<file path="config.mk">
export PLATFORM = asap7
export DESIGN_NAME = refresh_sequencer
export DESIGN_NICKNAME = d
export VERILOG_FILES = /design/src/rtl/refresh_sequencer.sv
export SDC_FILE = /design/constraint.sdc
export NUM_CORES = 1
export LEC_CHECK = 0
export BUFFER_PORTS_ARGS = -buffer_cell BUFx2_ASAP7_75t_R
export CELL_PAD_IN_SITES_DETAIL_PLACEMENT = 0
export CELL_PAD_IN_SITES_GLOBAL_PLACEMENT = 1
export CORE_MARGIN = 1.5
export CORE_UTILIZATION = 43
export CORNER = WC
export CTS_CLUSTER_SIZE = 25
export DETAILED_ROUTE_END_ITERATION = 16
export HOLD_SLACK_MARGIN = 6.0
export PLACE_DENSITY_LB_ADDON = 0.15
export SLEW_MARGIN = 20
export SYNTH_ARGS = -nofsm -noshare
export SYNTH_HDL_FRONTEND = slang
export SYNTH_SLANG_ARGS = --single-unit
</file>
<file path="constraint.sdc">
# times in ps, capacitances in fF
create_clock -name clk -period 596 [get_ports clk]
set_clock_uncertainty 15 [all_clocks]
set_input_delay 178.8 -clock clk [delete_from_list [all_inputs] [get_ports clk]]
set_output_delay 178.8 -clock clk [all_outputs]
set_load 5 [all_outputs]
</file>
<file path="src/rtl/refresh_sequencer.sv">
// Refresh sequencer: waits for the user port to go idle, then read/write-backs
// ROWS_PER_REQ rows from a wrapping row pointer. Optional stats via REFRESH_STATS_EN.
//
// state | meaning
// IDLE  | waiting for refresh_req
// GRANT | port claimed, letting an in-flight user op finish
// RD    | read strobe on current row
// WAIT  | latency down-counter running, capture at terminal count
// WR    | write-back of captured word, advance row pointer
// DONE  | cycle_done pulse, burst count cleared
module refresh_sequencer #(
  parameter int ROWS         = 64,
  parameter int ROWS_PER_REQ = 8,
  parameter int DATA_W       = 32,
  parameter int RD_LAT       = 2,
  localparam int AW          = $clog2(ROWS)
) (
  input  logic              clk,
  input  logic              rst,
  input  logic              refresh_req,
  input  logic              user_active,
  output logic              cycle_done,
  output logic              refresh_busy,
  output logic              arr_rd_en,
  output logic              arr_wr_en,
  output logic [AW-1:0]     arr_addr,
  output logic [DATA_W-1:0] arr_wr_data,
  input  logic [DATA_W-1:0] arr_rd_data
`ifdef REFRESH_STATS_EN
  ,
  output logic [15:0]       stat_bursts,
  output logic [15:0]       stat_defer_cycles,
  output logic [AW-1:0]     stat_row_ptr
`endif
);

  localparam int LW = (RD_LAT > 1) ? $clog2(RD_LAT) : 1;
  localparam int BW = $clog2(ROWS_PER_REQ + 1);

  typedef enum logic [2:0] {
    S_IDLE, S_GRANT, S_RD, S_WAIT, S_WR, S_DONE
  } state_t;

  state_t              state_q, state_d;
  logic [AW-1:0]       row_ptr_q, row_ptr_d;
  logic [AW-1:0]       addr_q, addr_d;
  logic [BW-1:0]       burst_q, burst_d;
  logic [LW-1:0]       lat_q, lat_d;
  logic [DATA_W-1:0]   cap_q, cap_d;

`ifdef REFRESH_STATS_EN
  logic [15:0] stat_bursts_q, stat_bursts_d;
  logic [15:0] stat_defer_q, stat_defer_d;
`endif

  always_ff @(posedge clk or posedge rst) begin
    if (rst) begin
      state_q   <= S_IDLE;
      row_ptr_q <= '0;
      addr_q    <= '0;
      burst_q   <= '0;
      lat_q     <= '0;
      cap_q     <= '0;
    end else begin
      state_q   <= state_d;
      row_ptr_q <= row_ptr_d;
      addr_q    <= addr_d;
      burst_q   <= burst_d;
      lat_q     <= lat_d;
      cap_q     <= cap_d;
    end
  end

  always_comb begin
    state_d      = state_q;
    row_ptr_d    = row_ptr_q;
    addr_d       = addr_q;
    burst_d      = burst_q;
    lat_d        = lat_q;
    cap_d        = cap_q;
    cycle_done   = 1'b0;
    refresh_busy = 1'b0;
    arr_rd_en    = 1'b0;
    arr_wr_en    = 1'b0;
    arr_addr     = addr_q;
    arr_wr_data  = cap_q;

    case (state_q)
      S_IDLE: begin
        if (refresh_req) state_d = S_GRANT;
      end
      S_GRANT: begin
        refresh_busy = 1'b1;
        if (!user_active) state_d = S_RD;
      end
      S_RD: begin
        refresh_busy = 1'b1;
        arr_rd_en    = 1'b1;
        arr_addr     = row_ptr_q;
        addr_d       = row_ptr_q;
        lat_d        = LW'(RD_LAT - 1);
        state_d      = S_WAIT;
      end
      S_WAIT: begin
        refresh_busy = 1'b1;
        // terminal count lands exactly RD_LAT cycles after the read strobe
        if (lat_q == '0) begin
          cap_d   = arr_rd_data;
          state_d = S_WR;
        end else begin
          lat_d = lat_q - LW'(1);
        end
      end
      S_WR: begin
        refresh_busy = 1'b1;
        arr_wr_en    = 1'b1;
        arr_addr     = row_ptr_q;
        addr_d       = row_ptr_q;
        row_ptr_d    = row_ptr_q + AW'(1);
        burst_d      = burst_q + BW'(1);
        if (burst_q == BW'(ROWS_PER_REQ - 1)) state_d = S_DONE;
        else                                  state_d = S_RD;
      end
      S_DONE: begin
        refresh_busy = 1'b1;
        cycle_done   = 1'b1;
        burst_d      = '0;
        state_d      = S_IDLE;
      end
      default: state_d = S_IDLE;
    endcase
  end

`ifdef REFRESH_STATS_EN
  always_comb begin
    stat_bursts_d = stat_bursts_q;
    stat_defer_d  = stat_defer_q;
    if (state_q == S_DONE && stat_bursts_q != 16'hFFFF)
      stat_bursts_d = stat_bursts_q + 16'd1;
    if (state_q == S_GRANT && user_active && stat_defer_q != 16'hFFFF)
      stat_defer_d = stat_defer_q + 16'd1;
  end

  always_ff @(posedge clk or posedge rst) begin
    if (rst) begin
      stat_bursts_q <= '0;
      stat_defer_q  <= '0;
    end else begin
      stat_bursts_q <= stat_bursts_d;
      stat_defer_q  <= stat_defer_d;
    end
  end

  assign stat_bursts       = stat_bursts_q;
  assign stat_defer_cycles = stat_defer_q;
  assign stat_row_ptr      = row_ptr_q;
`endif

endmodule

</file>
<file path="asap7_excerpts/config.mk">
# From asap7/config.mk (excerpt)
# The design's config.mk overrides what is set with ?=.
export DONT_USE_CELLS          = *x1p*_ASAP7* *xp*_ASAP7*
export DONT_USE_CELLS          += SDF* ICG*
export MIN_ROUTING_LAYER       ?= M2
export MIN_CLK_ROUTING_LAYER   ?= M4
export MAX_ROUTING_LAYER       ?= M7
</file>
<file path="asap7_excerpts/tech.lef">
# From asap7/lef/asap7_tech_1x_201209.lef (excerpt)
LAYER M1
  TYPE ROUTING ;
  DIRECTION VERTICAL ;
  PITCH 0.036 ;
  WIDTH 0.018 ;
END M1
LAYER M2
  TYPE ROUTING ;
  DIRECTION HORIZONTAL ;
  WIDTH 0.018 ;
  PITCH 0.045 0.036 ;
END M2
LAYER M3
  TYPE ROUTING ;
  DIRECTION VERTICAL ;
  PITCH 0.036 ;
  WIDTH 0.018 ;
END M3
LAYER M4
  TYPE ROUTING ;
  DIRECTION HORIZONTAL ;
  PITCH 0.048 ;
  WIDTH 0.024 ;
END M4
LAYER M5
  TYPE ROUTING ;
  DIRECTION VERTICAL ;
  PITCH 0.048 ;
  WIDTH 0.024 ;
END M5
LAYER M6
  TYPE ROUTING ;
  DIRECTION HORIZONTAL ;
  PITCH 0.064 ;
  WIDTH 0.032 ;
END M6
LAYER M7
  TYPE ROUTING ;
  DIRECTION VERTICAL ;
  PITCH 0.064 ;
  WIDTH 0.032 ;
  TYPE ROUTING ;
  DIRECTION VERTICAL ;
END M7
# From asap7/lef/asap7sc7p5t_28_R_1x_220121a.lef (excerpt)
SITE asap7sc7p5t
  CLASS CORE ;
  SIZE 0.054 BY 0.270 ;
END asap7sc7p5t
</file>
<file path="asap7_excerpts/setRC.tcl">
# From asap7/setRC.tcl (excerpt)
# Resistance in kohm and capacitance in fF, per um of wire. Final timing uses extracted values instead.
set_layer_rc -layer M2 -resistance 4.62311E-02 -capacitance 1.84542E-01
set_layer_rc -layer M3 -resistance 3.63251E-02 -capacitance 1.53955E-01
set_layer_rc -layer M4 -resistance 2.03083E-02 -capacitance 1.89434E-01
set_layer_rc -layer M5 -resistance 1.93005E-02 -capacitance 1.71593E-01
set_layer_rc -layer M6 -resistance 1.18619E-02 -capacitance 1.76146E-01
set_layer_rc -layer M7 -resistance 1.25311E-02 -capacitance 1.47030E-01
set_wire_rc -signal -resistance 3.23151E-02 -capacitance 1.73323E-01
set_wire_rc -clock -resistance 5.13971E-02 -capacitance 1.44549E-01
</file>
<file path="asap7_excerpts/cells.lib">
/* An excerpt, not the whole library; the values are those that the flow read. It holds, for a
   selection of cell families, the type with the most instances after synthesis of the first run.
   Some cells of the worst setup path after layout of the first run are included. Some of that
   path's arcs have their delay table, with only the index points near the path's slews and loads.
   All files have the units and conditions of the first. Everything else is left out. */
/* asap7/lib/NLDM/asap7sc7p5t_AO_RVT_SS_nldm_211120.lib.gz */
library (asap7sc7p5t_AO_RVT_SS_nldm_211120) {
  delay_model : table_lookup;
  capacitive_load_unit (1,ff);
  leakage_power_unit : "1pW";
  time_unit : "1ps";
  voltage_unit : "1V";
  input_threshold_pct_fall : 50;
  input_threshold_pct_rise : 50;
  nom_temperature : 100;
  nom_voltage : 0.63;
  output_threshold_pct_fall : 50;
  output_threshold_pct_rise : 50;
  slew_lower_threshold_pct_fall : 10;
  slew_lower_threshold_pct_rise : 10;
  slew_upper_threshold_pct_fall : 90;
  slew_upper_threshold_pct_rise : 90;
  operating_conditions (PVT_0P63V_100C) {
    process : 1;
    temperature : 100;
    voltage : 0.63;
  }
  lu_table_template (delay_template_7x7_x1) {
    variable_1 : input_net_transition;
    variable_2 : total_output_net_capacitance;
  }
  cell (AOI21x1_ASAP7_75t_R) {
    area : 0.11664;
    pin (Y) {
      direction : output;
      function : "(!A1 * !B) + (!A2 * !B)";
      max_capacitance : 23.04;
      timing () {
        related_pin : "A2";
        timing_sense : negative_unate;
        timing_type : combinational;
        cell_fall (delay_template_7x7_x1) {
          index_1 ("40, 80");
          index_2 ("0.36, 0.72, 1.44");
          values ( \
            "16.4604, 18.6395, 22.541", \
            "21.5378, 24.4208, 29.4276" \
          );
        }
      }
    }
    pin (A1) {
      direction : input;
      capacitance : 1.02945;
      rise_capacitance : 1.02081;
      fall_capacitance : 1.02945;
    }
    pin (A2) {
      direction : input;
      capacitance : 0.885352;
      rise_capacitance : 0.885352;
      fall_capacitance : 0.883103;
    }
    pin (B) {
      direction : input;
      capacitance : 1.06635;
      rise_capacitance : 1.06635;
      fall_capacitance : 1.06424;
    }
  }
}
/* asap7/lib/NLDM/asap7sc7p5t_INVBUF_RVT_SS_nldm_220122.lib.gz */
library (asap7sc7p5t_INVBUF_RVT_SS_nldm_211120) {
  lu_table_template (delay_template_7x7_x1) {
    variable_1 : input_net_transition;
    variable_2 : total_output_net_capacitance;
  }
  cell (BUFx2_ASAP7_75t_R) {
    area : 0.0729;
    leakage_power () {
      value : 1885.9;
    }
    pin (Y) {
      direction : output;
      function : "A";
      max_capacitance : 92.16;
    }
    pin (A) {
      direction : input;
      capacitance : 0.5065;
      rise_capacitance : 0.5065;
      fall_capacitance : 0.506375;
    }
  }
  cell (BUFx3_ASAP7_75t_R) {
    area : 0.08748;
    pin (Y) {
      direction : output;
      function : "A";
      max_capacitance : 92.16;
      timing () {
        related_pin : "A";
        timing_sense : positive_unate;
        timing_type : combinational;
        cell_fall (delay_template_7x7_x1) {
          index_1 ("20, 40, 80");
          index_2 ("2.88, 5.76, 11.52");
          values ( \
            "33.4763, 39.1304, 49.1311", \
            "40.4033, 46.0787, 56.0753", \
            "51.3206, 57.2445, 67.4644" \
          );
        }
      }
    }
    pin (A) {
      direction : input;
      capacitance : 0.587707;
      rise_capacitance : 0.587656;
      fall_capacitance : 0.587707;
    }
  }
  cell (INVx1_ASAP7_75t_R) {
    area : 0.04374;
    leakage_power () {
      value : 707.158;
    }
    pin (Y) {
      direction : output;
      function : "!A";
      max_capacitance : 46.08;
    }
    pin (A) {
      direction : input;
      capacitance : 0.578766;
      rise_capacitance : 0.578766;
      fall_capacitance : 0.578112;
    }
  }
}
/* asap7/lib/NLDM/asap7sc7p5t_OA_RVT_SS_nldm_211120.lib.gz */
library (asap7sc7p5t_OA_RVT_SS_nldm_211120) {
  cell (OA21x2_ASAP7_75t_R) {
    area : 0.10206;
    leakage_power () {
      value : 2495.68;
    }
    pin (Y) {
      direction : output;
      function : "(A1 * B) + (A2 * B)";
      max_capacitance : 92.16;
    }
    pin (A1) {
      direction : input;
      capacitance : 0.513005;
      rise_capacitance : 0.508331;
      fall_capacitance : 0.513005;
    }
    pin (A2) {
      direction : input;
      capacitance : 0.542924;
      rise_capacitance : 0.542924;
      fall_capacitance : 0.542145;
    }
    pin (B) {
      direction : input;
      capacitance : 0.531608;
      rise_capacitance : 0.531608;
      fall_capacitance : 0.525547;
    }
  }
}
/* asap7/lib/NLDM/asap7sc7p5t_SEQ_RVT_SS_nldm_220123.lib */
library (asap7sc7p5t_SEQ_RVT_SS_nldm_220123) {
  lu_table_template (delay_template_7x7) {
    variable_1 : input_net_transition;
    variable_2 : total_output_net_capacitance;
  }
  cell (DFFASRHQNx1_ASAP7_75t_R) {
    area : 0.37908;
    leakage_power () {
      value : 4004.39;
    }
    pin (QN) {
      direction : output;
      function : "IQN";
      max_capacitance : 46.08;
      timing () {
        related_pin : "CLK";
        timing_sense : non_unate;
        timing_type : rising_edge;
        cell_fall (delay_template_7x7) {
          index_1 ("40, 80");
          index_2 ("1.44, 2.88, 5.76");
          values ( \
            "102.134, 116.347, 136.878", \
            "113.186, 127.4, 147.952" \
          );
        }
      }
    }
    pin (CLK) {
      direction : input;
      capacitance : 0.433982;
      rise_capacitance : 0.433982;
      fall_capacitance : 0.433396;
    }
    pin (D) {
      direction : input;
      capacitance : 0.527811;
      rise_capacitance : 0.527811;
      fall_capacitance : 0.521693;
    }
    pin (RESETN) {
      direction : input;
      capacitance : 0.704025;
      rise_capacitance : 0.704025;
      fall_capacitance : 0.701066;
    }
    pin (SETN) {
      direction : input;
      capacitance : 1.02641;
      rise_capacitance : 1.02641;
      fall_capacitance : 1.0259;
    }
    ff (IQN,IQNN) {
      clear : "!SETN";
      clocked_on : "CLK";
      next_state : "!D";
      preset : "!RESETN";
    }
  }
}
/* asap7/lib/NLDM/asap7sc7p5t_SIMPLE_RVT_SS_nldm_211120.lib.gz */
library (asap7sc7p5t_SIMPLE_RVT_SS_nldm_211120) {
  lu_table_template (delay_template_7x7_x1) {
    variable_1 : input_net_transition;
    variable_2 : total_output_net_capacitance;
  }
  cell (NAND2x2_ASAP7_75t_R) {
    area : 0.1458;
    pin (Y) {
      direction : output;
      function : "(!A) + (!B)";
      max_capacitance : 92.16;
      timing () {
        related_pin : "A";
        timing_sense : negative_unate;
        timing_type : combinational;
        cell_rise (delay_template_7x7_x1) {
          index_1 ("40, 80, 160");
          index_2 ("5.76, 11.52");
          values ( \
            "42.0363, 60.6491", \
            "56.1302, 75.4847", \
            "76.3554, 102.763" \
          );
        }
      }
    }
    pin (A) {
      direction : input;
      capacitance : 1.79122;
      rise_capacitance : 1.79122;
      fall_capacitance : 1.73033;
    }
    pin (B) {
      direction : input;
      capacitance : 1.91095;
      rise_capacitance : 1.91095;
      fall_capacitance : 1.90864;
    }
  }
  cell (OR5x1_ASAP7_75t_R) {
    area : 0.11664;
    leakage_power () {
      value : 872.959;
    }
    pin (Y) {
      direction : output;
      function : "(A) + (B) + (C) + (D) + (E)";
      max_capacitance : 46.08;
    }
    pin (A) {
      direction : input;
      capacitance : 0.483058;
      rise_capacitance : 0.483058;
      fall_capacitance : 0.480976;
    }
    pin (B) {
      direction : input;
      capacitance : 0.434739;
      rise_capacitance : 0.428503;
      fall_capacitance : 0.434739;
    }
    pin (C) {
      direction : input;
      capacitance : 0.433194;
      rise_capacitance : 0.425076;
      fall_capacitance : 0.433194;
    }
    pin (D) {
      direction : input;
      capacitance : 0.434474;
      rise_capacitance : 0.424912;
      fall_capacitance : 0.434474;
    }
    pin (E) {
      direction : input;
      capacitance : 0.47167;
      rise_capacitance : 0.461119;
      fall_capacitance : 0.47167;
    }
  }
}
</file>
Word level (Yosys, flattened, before mapping)
Index checks and enable logic that the tools add are counted.
{ "word_totals": {"mem_count": 0, "latch_bits": 0, "ram_bits": 0, "regBits": 52, "elab_cells": 39, "mem_bits_ro": 0} }
{ "classes": {"n_div": 0, "n_mux": 13, "magnitude_cmp": 0, "eq_ne": 9, "n_mul": 0, "shifts": 0, "addsub": 3, "reduce_logical": 7, "n_bitwise": 1} }
{ "ops": {"columns": ["cell", "n"], "rows": [
  ["one-hot mux 3 bit (5 select lines)", 1],
  ["two-way mux 3 bit", 4],
  ["one-hot mux 4 bit (2 select lines)", 1],
  ["adder 6 x 1 -> 6 bit, second input constant", 1],
  ["== test 3 x 2 -> 1 bit, second input constant", 2],
  ["== test 3 bit, second input constant", 2],
  ["two-way mux 6 bit", 1],
  ["inequality test 2 bit, second input constant", 3],
  ["two-way mux 1 bit", 5],
  ["OR reduction 5 bit", 1],
  ["adder 4 x 1 -> 4 bit, second input constant", 1],
  ["== test 4 x 3 -> 1 bit, second input constant", 1],
  ["nonzero test 2 bit", 2],
  ["== test 3 x 1 -> 1 bit, second input constant", 1],
  ["zero test 3 bit", 1],
  ["AND reduction 3 bit", 1],
  ["one-hot mux 1 bit (2 select lines)", 1],
  ["AND reduction 2 bit", 1],
  ["OR reduction 2 bit", 1],
  ["inverter 1 bit", 1],
  ["subtractor 1 bit, second input constant", 1]
]} }

Depth between registers and ports, before layout
Gate-level depths: netlist of the first run.
{ "logic_depth": {"depth_word": 3, "depth_mapped": 5, "ltp_nobuf": 3} }

Worst setup path before layout of the first run
No wires, ideal clock.
{ "synth_timing": {"kind": "register -> output", "start": "register state_q[1]", "end": "output port arr_addr[0]", "arrival_ps": 318.1, "stages_incl_launch_ff": 5, "slack_ps": 84.1, "path_cell_list": "DFFASRHQNx1 > BUFx6f > XOR2x2 > NAND2x2 > AOI21x1"} }
{ "synth_via": {"elab_chain_cells": 3, "word_cells_on_any_way": 4, "cone_classes": "eq/ne: 2; mux: 1; reduce/logical: 1"} }
{ "synth_lines": {"columns": ["element", "line", "rtl"], "rows": [
  ["start: declaration", "44", "state_t state_q, state_d;"],
  ["start signal: assignment", "65", "state_q <= state_d;"],
  ["== test 3 bit or == test 3 x 2 -> 1 bit (tied branches)", "88", "case (state_q)"],
  ["OR reduction 2 bit (no line) *", null, null],
  ["two-way mux 6 bit *", "88", null],
  ["end: declaration", "26", "output logic [AW-1:0] arr_addr,"]
]} }
Mark *: on every way between the ends. The rest lies on a longest branch, timed or not.

Final worst setup path of the first run
{ "layout_timing": {"start": "register state_q[0]", "end": "output port arr_addr[0]"} }
The elaborated chain is that of the path after synthesis.

The excerpt's cells in the synthesized netlist of the first run
{ "synth_cells_by_type": {"columns": ["lib_cell", "n", "total_area_um2"], "rows": [
  ["DFFASRHQNx1", 52, 19.712],
  ["INVx1", 39, 1.706],
  ["OA21x2", 33, 3.368],
  ["OR5x1", 32, 3.732],
  ["BUFx2", 11, 0.802],
  ["AOI21x1", 7, 0.816],
  ["BUFx3", 5, 0.437],
  ["NAND2x2", 2, 0.292],
  ["other types (24)", 61, 6.707],
  ["total", 242, 37.573]
]} }

Cell delays on the worst setup path of the routed design of the first run
Loads are pin plus wire capacitance. Wire resistance can move a delay away from a plain table lookup.
{ "layout_launch": {"kind": "register -> output", "launch_clock_arrival_ps": 83.2} }
{ "layout_arcs": {"columns": ["lib_cell", "pins", "edge_in_out", "input_wire_delay_ps", "input_slew_ps", "fanout", "load_fF", "cell_delay_ps", "t_out_ps"], "rows": [
  ["DFFASRHQNx1", "CLK -> QN", "rise -> fall", 0.0, 64.5, 2, 1.81, 112.5, 195.7],
  ["BUFx6f", "A -> Y", "fall -> fall", 0.2, 49.4, 45, 29.09, 53.9, 249.7],
  ["NAND2x2", "A -> Y", "fall -> rise", 18.8, 84.7, 6, 5.87, 57.6, 326.0],
  ["AOI21x1", "A2 -> Y", "rise -> fall", 0.7, 66.3, 2, 1.38, 26.6, 353.4],
  ["BUFx3", "A -> Y", "fall -> fall", 0.2, 29.2, 1, 5.20, 40.9, 394.5]
]} }
{ "layout_capture": {"arrival_ps": 395.0, "required_time_ps": 402.2, "slack_ps": 7.2} }

==> out/qor.csv, run 1 <==
metric;value;unit
ys_ff_latch;52;
worst_slack;7.15;ps
async_flop_share;1.00;
routed_wl;800;um
hold_end;addr_q[4];
portBuffers;77;
start_util;0.441;
drtIter0Drc;84;
end_kind;output port;
io_pins;78;
crit_arrival;395;ps
clk_path_buf_depth;2;
reg2reg_slack;158;ps
yosysSeqAreaShare;0.525;
hold_viol;0;
drt_first_pass_iters;4;
slew_headroom;0.504;
cap_violations;0;
cts_inserted_buffers;5;
die_w;12.3;um
holdPathStages;1;
cp_cell_sequence;BUFx6f, NAND2x2, AOI21x1, BUFx3;
tns;0;ps
vias;2720;
layout-drive-gt1-share;0.417;
grt_max_degree;46;
hold_class;flip-flop to flip-flop;
yosysTopAreaCell;DFFASRHQNx1;
grt_overflow_total;0;
antenna_cells;0;
synth_area;37.6;sq um
dp_hpwl;575;um
p_per_area;10200;nW/um^2
period_share;0.988;
nets;403;
rsz0062_at_grt;true;
ys_top_cells_by_area;DFFASRHQNx1, OR5x1, OA21x2;
area_delta_synth_final;25.9;%
holdCritStartpoint;addr_q[4];
cp_top_family;flip-flops;
p_leak;415;nW
avgSynthCellArea;0.155;sq um
r2r-end;arr_wr_data[31];
root_buffer;BUFx2;
setup_viol;0;
path_class;flip-flop to output port;
cts_tree;done;
die_area;152;sq um
rows;34;
m2_length;326;um
period_minus_slack;589;ps
status;finished, final reports clean;
reg2reg_depth;5;
synth_top_area_share;0.525;
r2r_start;state_q[1];
placed_area;46.1;sq um
clock_latency;83;ps
antenna_left;0;
grt_pass1_wl;1.28;mm
fmax;1.70;GHz
post-place-ws;91.7;ps
place_congestion;0.533;
synth_ff_type;DFFASRHQNx1;
crit_path_top_delay_cell;DFFASRHQNx1;
drv_slew;0;
synthCells;242;
synth.distinct_cells;32;
track_usage;0.0654;
ir_drop;2.52;mV
max_stage_delay;113;ps
routed-wl-m3;366;um
highest_layer;M5;
clkSlewWorstSetupHoldPaths;66;ps
yosysWarnings;1;
wl_m4;76;um
die_h;12.3;um
path_max_fanout;45;
fin_util;0.555;
grt_pass1_vias;2592;
cts_max_level;2;
crit_required;402;ps
start_kind;flip-flop;
max_slew.worst_pin.slew;159;ps
final_area;47.3;sq um
vias_per_cell;6.25;
drc;0;
cts_num_sinks;52;
core_area;85.3;sq um
crit_buf_inv;2;
wl_per_cell;1.84;um
## cell families after synthesis
kind of cell,synth area share
and+or+nand+nor,0.191
other,0.00116
DFF,0.525
xor gates and xnor gates,0.0299
AOI/OAI and AO/OA,0.147
buffers and inverters,0.106
## synth_stat cells (3+ instances only)
master and instances:
NAND2x1 4, OA21x2 33, AOI21x1 7, OR3x1 7, OR5x1 32, BUFx3 5
OR2x2 3, AND3x1 9, BUFx2 11, OR4x1 4, DFFASRHQNx1 52, XOR2x2 6
BUFx6f 5, INVx1 39
## layer usage
| layer | global-route usage | vias up |
|---|---|---|
| M1 | - | 1039 |
| M2 | 0.150 | 1486 |
| M3 | 0.122 | 154 |
| M4 | 0.0303 | 41 |
| M5 | 0.0192 | 0 |
| M6 | 0 | 0 |
| M7 | 0 | - |
## report_power, final
part | total, W | switching (W) | leakage, nW | internal (W)
registers | 0.000154 | 0.0000178 | 129 | 0.000136
logic | 0.000290 | 0.000172 | 276 | 0.000118
clock network | 0.0000374 | 0.0000238 | 9.90 | 0.0000136
## worst reg2reg max path, stage delays in order (launching register included)
cell         delay (ps)
DFFASRHQNx1         121
BUFx10               60
INVx2                37
AND4x2               77
BUFx6f               54
OA21x2               50
## worst max-delay path by stage
| stage | startpoint | end | slack, ps | depth (start not counted) |
|---|---|---|---|---|
| 6_report | state_q[0] | arr_addr[0] | 7 | 4 |
| 2_1_floorplan | state_q[1] | arr_addr[0] | 84 | 4 |
| 3_5_place_dp | state_q[0] | arr_addr[5] | 92 | 4 |
| 5_1_grt | state_q[1] | arr_addr[0] | -11 | 4 |
| 3_3_place_gp | state_q[1] | arr_wr_en | 96 | 4 |
| 4_1_cts | state_q[1] | arr_addr[0] | 0.5 | 4 |
## area by class of cell
class / count / area (sq um)
Multi-Input combinational cell: 125 / 13.8
Inverter: 42 / 1.92
Tap cell: 68 / 1.98
Clock buffer: 7 / 0.642
Timing Repair Buffer: 89 / 6.95
Fill cell: 513 / 38.0
Tie cell: 52 / 2.27
Sequential cell: 52 / 19.7
## registers in the layout, summed over array words and instances, names as in the netlist
| signal | cells |
|---|---|
| lat_q | 1 |
| addr_q | 6 |
| state_q | 3 |
| row_ptr_q | 6 |
| burst_q | 4 |
| arr_wr_data | 32 |
## metrics by stage
step / total power (W) / hold slack [ps] / cells
2_1_floorplan: 0.000388 / 84.9 / 293
3_3_place_gp: 0.000436 / 66.1 / 423
3_5_place_dp: 0.000437 / 66.6 / 423
4_1_cts: 0.000476 / 64.3 / 432
5_1_grt: 0.000500 / 67.3 / 435
6_report: 0.000482 / 64.3 / 435
## placed cells by master (no fill, tap or decap), types with 6 or more instances in the layout
cell,count
AND3x1,9
OR5x1,32
XOR2x2,6
OA21x2,33
AOI21x1,7
BUFx2,81
OR3x1,7
TIEHIx1,52
BUFx3,10
INVx1,38
DFFASRHQNx1,52
## repair_timing
action / 4_1_cts / 5_1_grt
hold buffers: 0 / 0
pin swaps: 0 / 1
cloned: 0 / 0
gates resized for setup: 1 / 12
setup buffers: 2 / 3
setup endpoints to repair: 8 / 10
(Power assumes the default switching activity.)
==> run 2: changes to the inputs <==
Settings changed: CORE_ASPECT_RATIO set to 0.75.
==> run 2 against run 1 <==
Effect of this change:
- final cell count unchanged
- non-clock buffer count is 9 higher
- register-to-register slack got worse by 16 ps
- first-iteration DRC count grew 1.2%
- core utilization rose by 1.7 points
- combinational power grew 2%
- setup slack improved by 4.4 ps
- fmax increased by 0.76%
- power grew 2.6%
- hold slack gained 1.6 ps
- sequential share of layout area is 0.68 points lower
- largest cell class unchanged
==> out/qor.csv, run 2 (same netlist as run 1, synthesis figures left out) <==
metric;value;unit
status;finished, final reports clean;
final_cell_mix;BUFx2, DFFASRHQNx1, TIEHIx1;
grt_max_degree;53;
switching_share;0.438;
portBuffers;77;
period_share;0.981;
path_class;flip-flop to output port;
rows;29;
track_usage;0.0662;
grt_pass1_wl;1.32;mm
drtIter0Drc;85;
clock_power_share;0.087;
largest_reg_flops;32;
wl_per_cell;1.91;um
antenna_cells;0;
routed_wl;832;um
layout_commonest_cell;BUFx2;
die_w;13.8;um
period_minus_slack;584;ps
cts_inserted_buffers;5;
netSwitchingPower;0.000216;W
place_congestion;0.522;
clk_path_buf_depth;2;
rsz0062_at_grt;true;
hold_viol;0;
fmax;1.71;GHz
cts_max_level;2;
end_kind;output port;
clock_latency;83;ps
drc;0;
setup_viol;0;
dp_hpwl;596;um
combPwrFrac;0.598;
area_delta_synth_final;28.0;%
ir_drop;3.88;mV
seq_power_share;0.315;
vias_per_cell;6.52;
max_slew.worst_pin.slew;111;ps
fin_util;0.572;
hold_class;flip-flop to flip-flop;
die_h;11.1;um
p_per_area;10300;nW/um^2
whs;65.9;ps
drt_first_pass_iters;2;
root_buffer;BUFx4;
dp_cells;415;
drv_slew;0;
path_max_fanout;7;
layout-drive-gt1-share;0.432;
vias;2835;
crit_required;402;ps
core_area;84.1;sq um
io_pins;78;
die_area;153;sq um
cts_tree;done;
start_util;0.447;
clkSlewWorstSetupHoldPaths;41;ps
crit_arrival;391;ps
antenna_left;0;
cap_violations;0;
finalPower;0.000494;W
cts_num_sinks;52;
fin_cells;435;
start_kind;flip-flop;
tns;0;ps
internal_power;0.000277;W
p_leak;434;nW
grt_pass1_vias;2563;
nets;412;
slew_headroom;0.652;
grt_overflow_total;0;
[run 2: cell types whose count changed in the layout (fill, tap and decap cells not counted), sizes merged]
cell	delta
BUF	+10
[run 2: path summary, 6_finish.rpt]
check / startpoint / to / slack, ps / cells after the start
worst min-delay path: addr_q[4] / addr_q[4] / 66 / 1
worst max-delay path: state_q[1] / arr_addr[2] / 12 / 4
worst min register to register: addr_q[4] / addr_q[4] / 66 / 1
worst max register to register: state_q[0] / arr_wr_data[29] / 142 / 5
min in group asynchronous: rst / arr_wr_data[28] / 105 / 3
max in group asynchronous: rst / arr_wr_data[2] / 325 / 5
[run 2: metal layers]
layer | track usage | wire length, um | vias to the layer above | share of wire
M2 | 0.159 | 357 | 1549 | 0.43
M7 | 0 | 0 | - | 0
M6 | 0 | 0 | 0 | 0
M5 | 0.0202 | 34 | 0 | 0.041
M1 | - | - | 1058 | -
M4 | 0.0339 | 89 | 43 | 0.11
M3 | 0.113 | 350 | 185 | 0.42
[run 2: worst max-delay path: stages, from the launching register on]
cell and delay, ps:
DFFASRHQNx1 119, XOR2x2 80, AND3x1 47, AOI21x1 20
BUFx3 40
[run 2: metrics by stage]
stage	setup slack [ps]	cell area (sq um)
CTS	-1.73	46.7
floorplan	84.1	39.8
detailed placement	76.9	45.8
global placement	80.2	45.8
finish	11.6	48.1
global route	-6.91	48.1
[run 2: what timing repair did]
item	CTS	global route
setup endpoints to repair	8	10
hold buffers	0	0
gates resized for setup	1	13
setup buffers	1	9
pin swaps	0	1
[run 2: layout make-up]
| cell class | instances | area, sq um |
|---|---|---|
| inverter | 42 | 1.94 |
| timing repair buffer | 98 | 7.83 |
| sequential | 52 | 19.7 |
| multi-input combinational | 125 | 13.8 |
| tie | 52 | 2.27 |
| fill | 516 | 36.0 |
| tap | 58 | 1.69 |
| clock buffer | 8 | 0.831 |
[run 2: power groups by stage]
| stage | registers, W | logic [W] | clock network (W) |
|---|---|---|---|
| after detailed placement | 0.000159 | 0.000279 | 0 |
| after CTS | 0.000156 | 0.000281 | 0.0000437 |
| after global placement | 0.000158 | 0.000279 | 0 |
| final | 0.000156 | 0.000295 | 0.0000428 |
| after floorplan | 0.000154 | 0.000234 | 0 |
| after global routing | 0.000158 | 0.000310 | 0.0000463 |
==> run 3: changes to the inputs <==
Settings changed: CORE_MARGIN 1.5 to 2.5.
==> run 3 against run 2 <==
Effect of this change:
- combinational power fell by 2%
- cell area fell by 1.7%
- sequential share of layout area rose by 0.72 points
- routed wire length rose by 8.7%
- clock power rose by 2%
- final cell count fell by 2.5%
- count of clock-buffer cells in the layout fell by 3
- power fell by 1.5%
- critical path type unchanged
- first-iteration DRC count fell by 28%
- register-to-register slack got worse by 8 ps
- largest power group unchanged
- die area rose by 35%
==> out/qor.csv, run 3 (same netlist as run 1, synthesis figures left out) <==
metric;value;unit
crit_arrival;392;ps
final_area;47.3;sq um
crit_top_cell;NAND2x1;
post-place-ws;97.9;ps
place_congestion;0.548;
hold_viol;0;
rsz0062_at_grt;true;
antenna_cells;0;
largest_reg_flops;32;
layout-drive-gt1-share;0.415;
cts_num_sinks;52;
drt_first_pass_iters;4;
reg2reg_slack;134;ps
cp_top_family;flip-flops;
crit_required;402;ps
drv_slew;0;
die_w;15.8;um
wl_per_cell;2.13;um
antenna_left;0;
drc;0;
area_delta_synth_final;25.8;%
worst_slack;10.5;ps
grt_pass1_vias;2488;
crit_end;refresh_busy;
clock_latency;87;ps
clkSlewWorstSetupHoldPaths;49;ps
hold_class;flip-flop to flip-flop;
fmax;1.71;GHz
layout_commonest_cell;BUFx2;
grt_pass1_wl;1.37;mm
cts_tree;done;
placed_area;45.7;sq um
r2r-end;arr_wr_data[8];
slew_headroom;0.398;
routed_wl;904;um
nets;401;
period_minus_slack;586;ps
max_slew.worst_pin.slew;193;ps
cp_cell_sequence;BUFx10, NAND2x2, NAND2x1, NAND2x1, BUFx3;
worstSetupStartpoint;state_q[1];
vias;2767;
crit_path_top_delay_cell;DFFASRHQNx1;
path_class;flip-flop to output port;
die_h;13.1;um
p_leak;416;nW
tns;0;ps
period_share;0.982;
end_kind;output port;
fillers;458;
root_buffer;BUFx4;
core_area;84.1;sq um
worstSetupPathDepth;5;
status;finished, final reports clean;
r2r_start;state_q[1];
rows;29;
grt_overflow_total;0;
clk_path_buf_depth;2;
io_pins;78;
portBuffers;77;
grt_max_degree;41;
drtIter0Drc;61;
setup_viol;0;
cts_inserted_buffers;5;
track_usage;0.0532;
final_cell_mix;BUFx2, DFFASRHQNx1, TIEHIx1;
crit_buf_inv;2;
p_per_area;10300;nW/um^2
max_stage_delay;111;ps
vias_per_cell;6.53;
die_area;207;sq um
start_util;0.447;
cap_violations;0;
ir_drop;4.57;mV
path_max_fanout;40;
dp_hpwl;676;um
start_kind;flip-flop;
cts_max_level;2;
reg2reg_depth;4;
run 3: cell count changes in the layout (fill, tap and decap cells not counted), sizes merged:
cell / before / now
CKINVDC: 0 / 1
BUF: 106 / 92
INV: 42 / 44
run 3: worst min-delay path by stage:
| stage | startpoint | endpoint | cells after the start |
|---|---|---|---|
| floorplan | burst_q[1] | burst_q[1] | 1 |
| global placement | addr_q[3] | addr_q[3] | 1 |
| detailed placement | addr_q[2] | addr_q[2] | 1 |
| CTS | addr_q[2] | addr_q[2] | 1 |
| global route | addr_q[1] | addr_q[1] | 1 |
| finish | addr_q[4] | addr_q[4] | 1 |
run 3: layout make-up:
class | count | area, sq um | share of cell area
sequential | 52 | 19.7 | 0.417
inverter | 42 | 1.94 | 0.0410
clock inverter | 3 | 0.525 | 0.0111
tie | 52 | 2.27 | 0.0481
tap | 58 | 1.69 | 0.0358
clock buffer | 5 | 0.510 | 0.0108
timing repair buffer | 87 | 6.79 | 0.144
multi-input combinational | 125 | 13.8 | 0.292
run 3: per-stage QoR:
step,instances,power [W],hold WS (ps),utilization
detailed placement,413,0.000440,66.6,0.543
finish,424,0.000487,64.6,0.562
floorplan,293,0.000388,84.9,-
global placement,413,0.000438,66.9,0.543
global route,424,0.000508,68.3,0.562
CTS,424,0.000485,65.8,0.558
run 3: what timing repair did:
item,CTS,global route
endpoints found under the setup margin,8,10
pin swaps,1,1
gates resized for setup,1,17
hold buffers,0,0
setup buffers,3,0
endpoints found under the hold margin,0,0
run 3: report_power, final:
| part | internal [W] | total (W) | leakage (nW) | switching (W) |
|---|---|---|---|---|
| Sequential | 0.000136 | 0.000155 | 129 | 0.0000188 |
| Combinational | 0.000116 | 0.000288 | 274 | 0.000172 |
| Clock | 0.0000149 | 0.0000436 | 13.7 | 0.0000288 |
| Total | 0.000267 | 0.000487 | 416 | 0.000219 |
run 3: layer usage:
metal	global-route usage	vias to the layer above	routed length, um
M1	-	1036	-
M2	0.117	1522	350
M3	0.0877	164	377
M4	0.0369	45	122
M5	0.0230	0	54
M6	0	0	0
M7	0	-	0
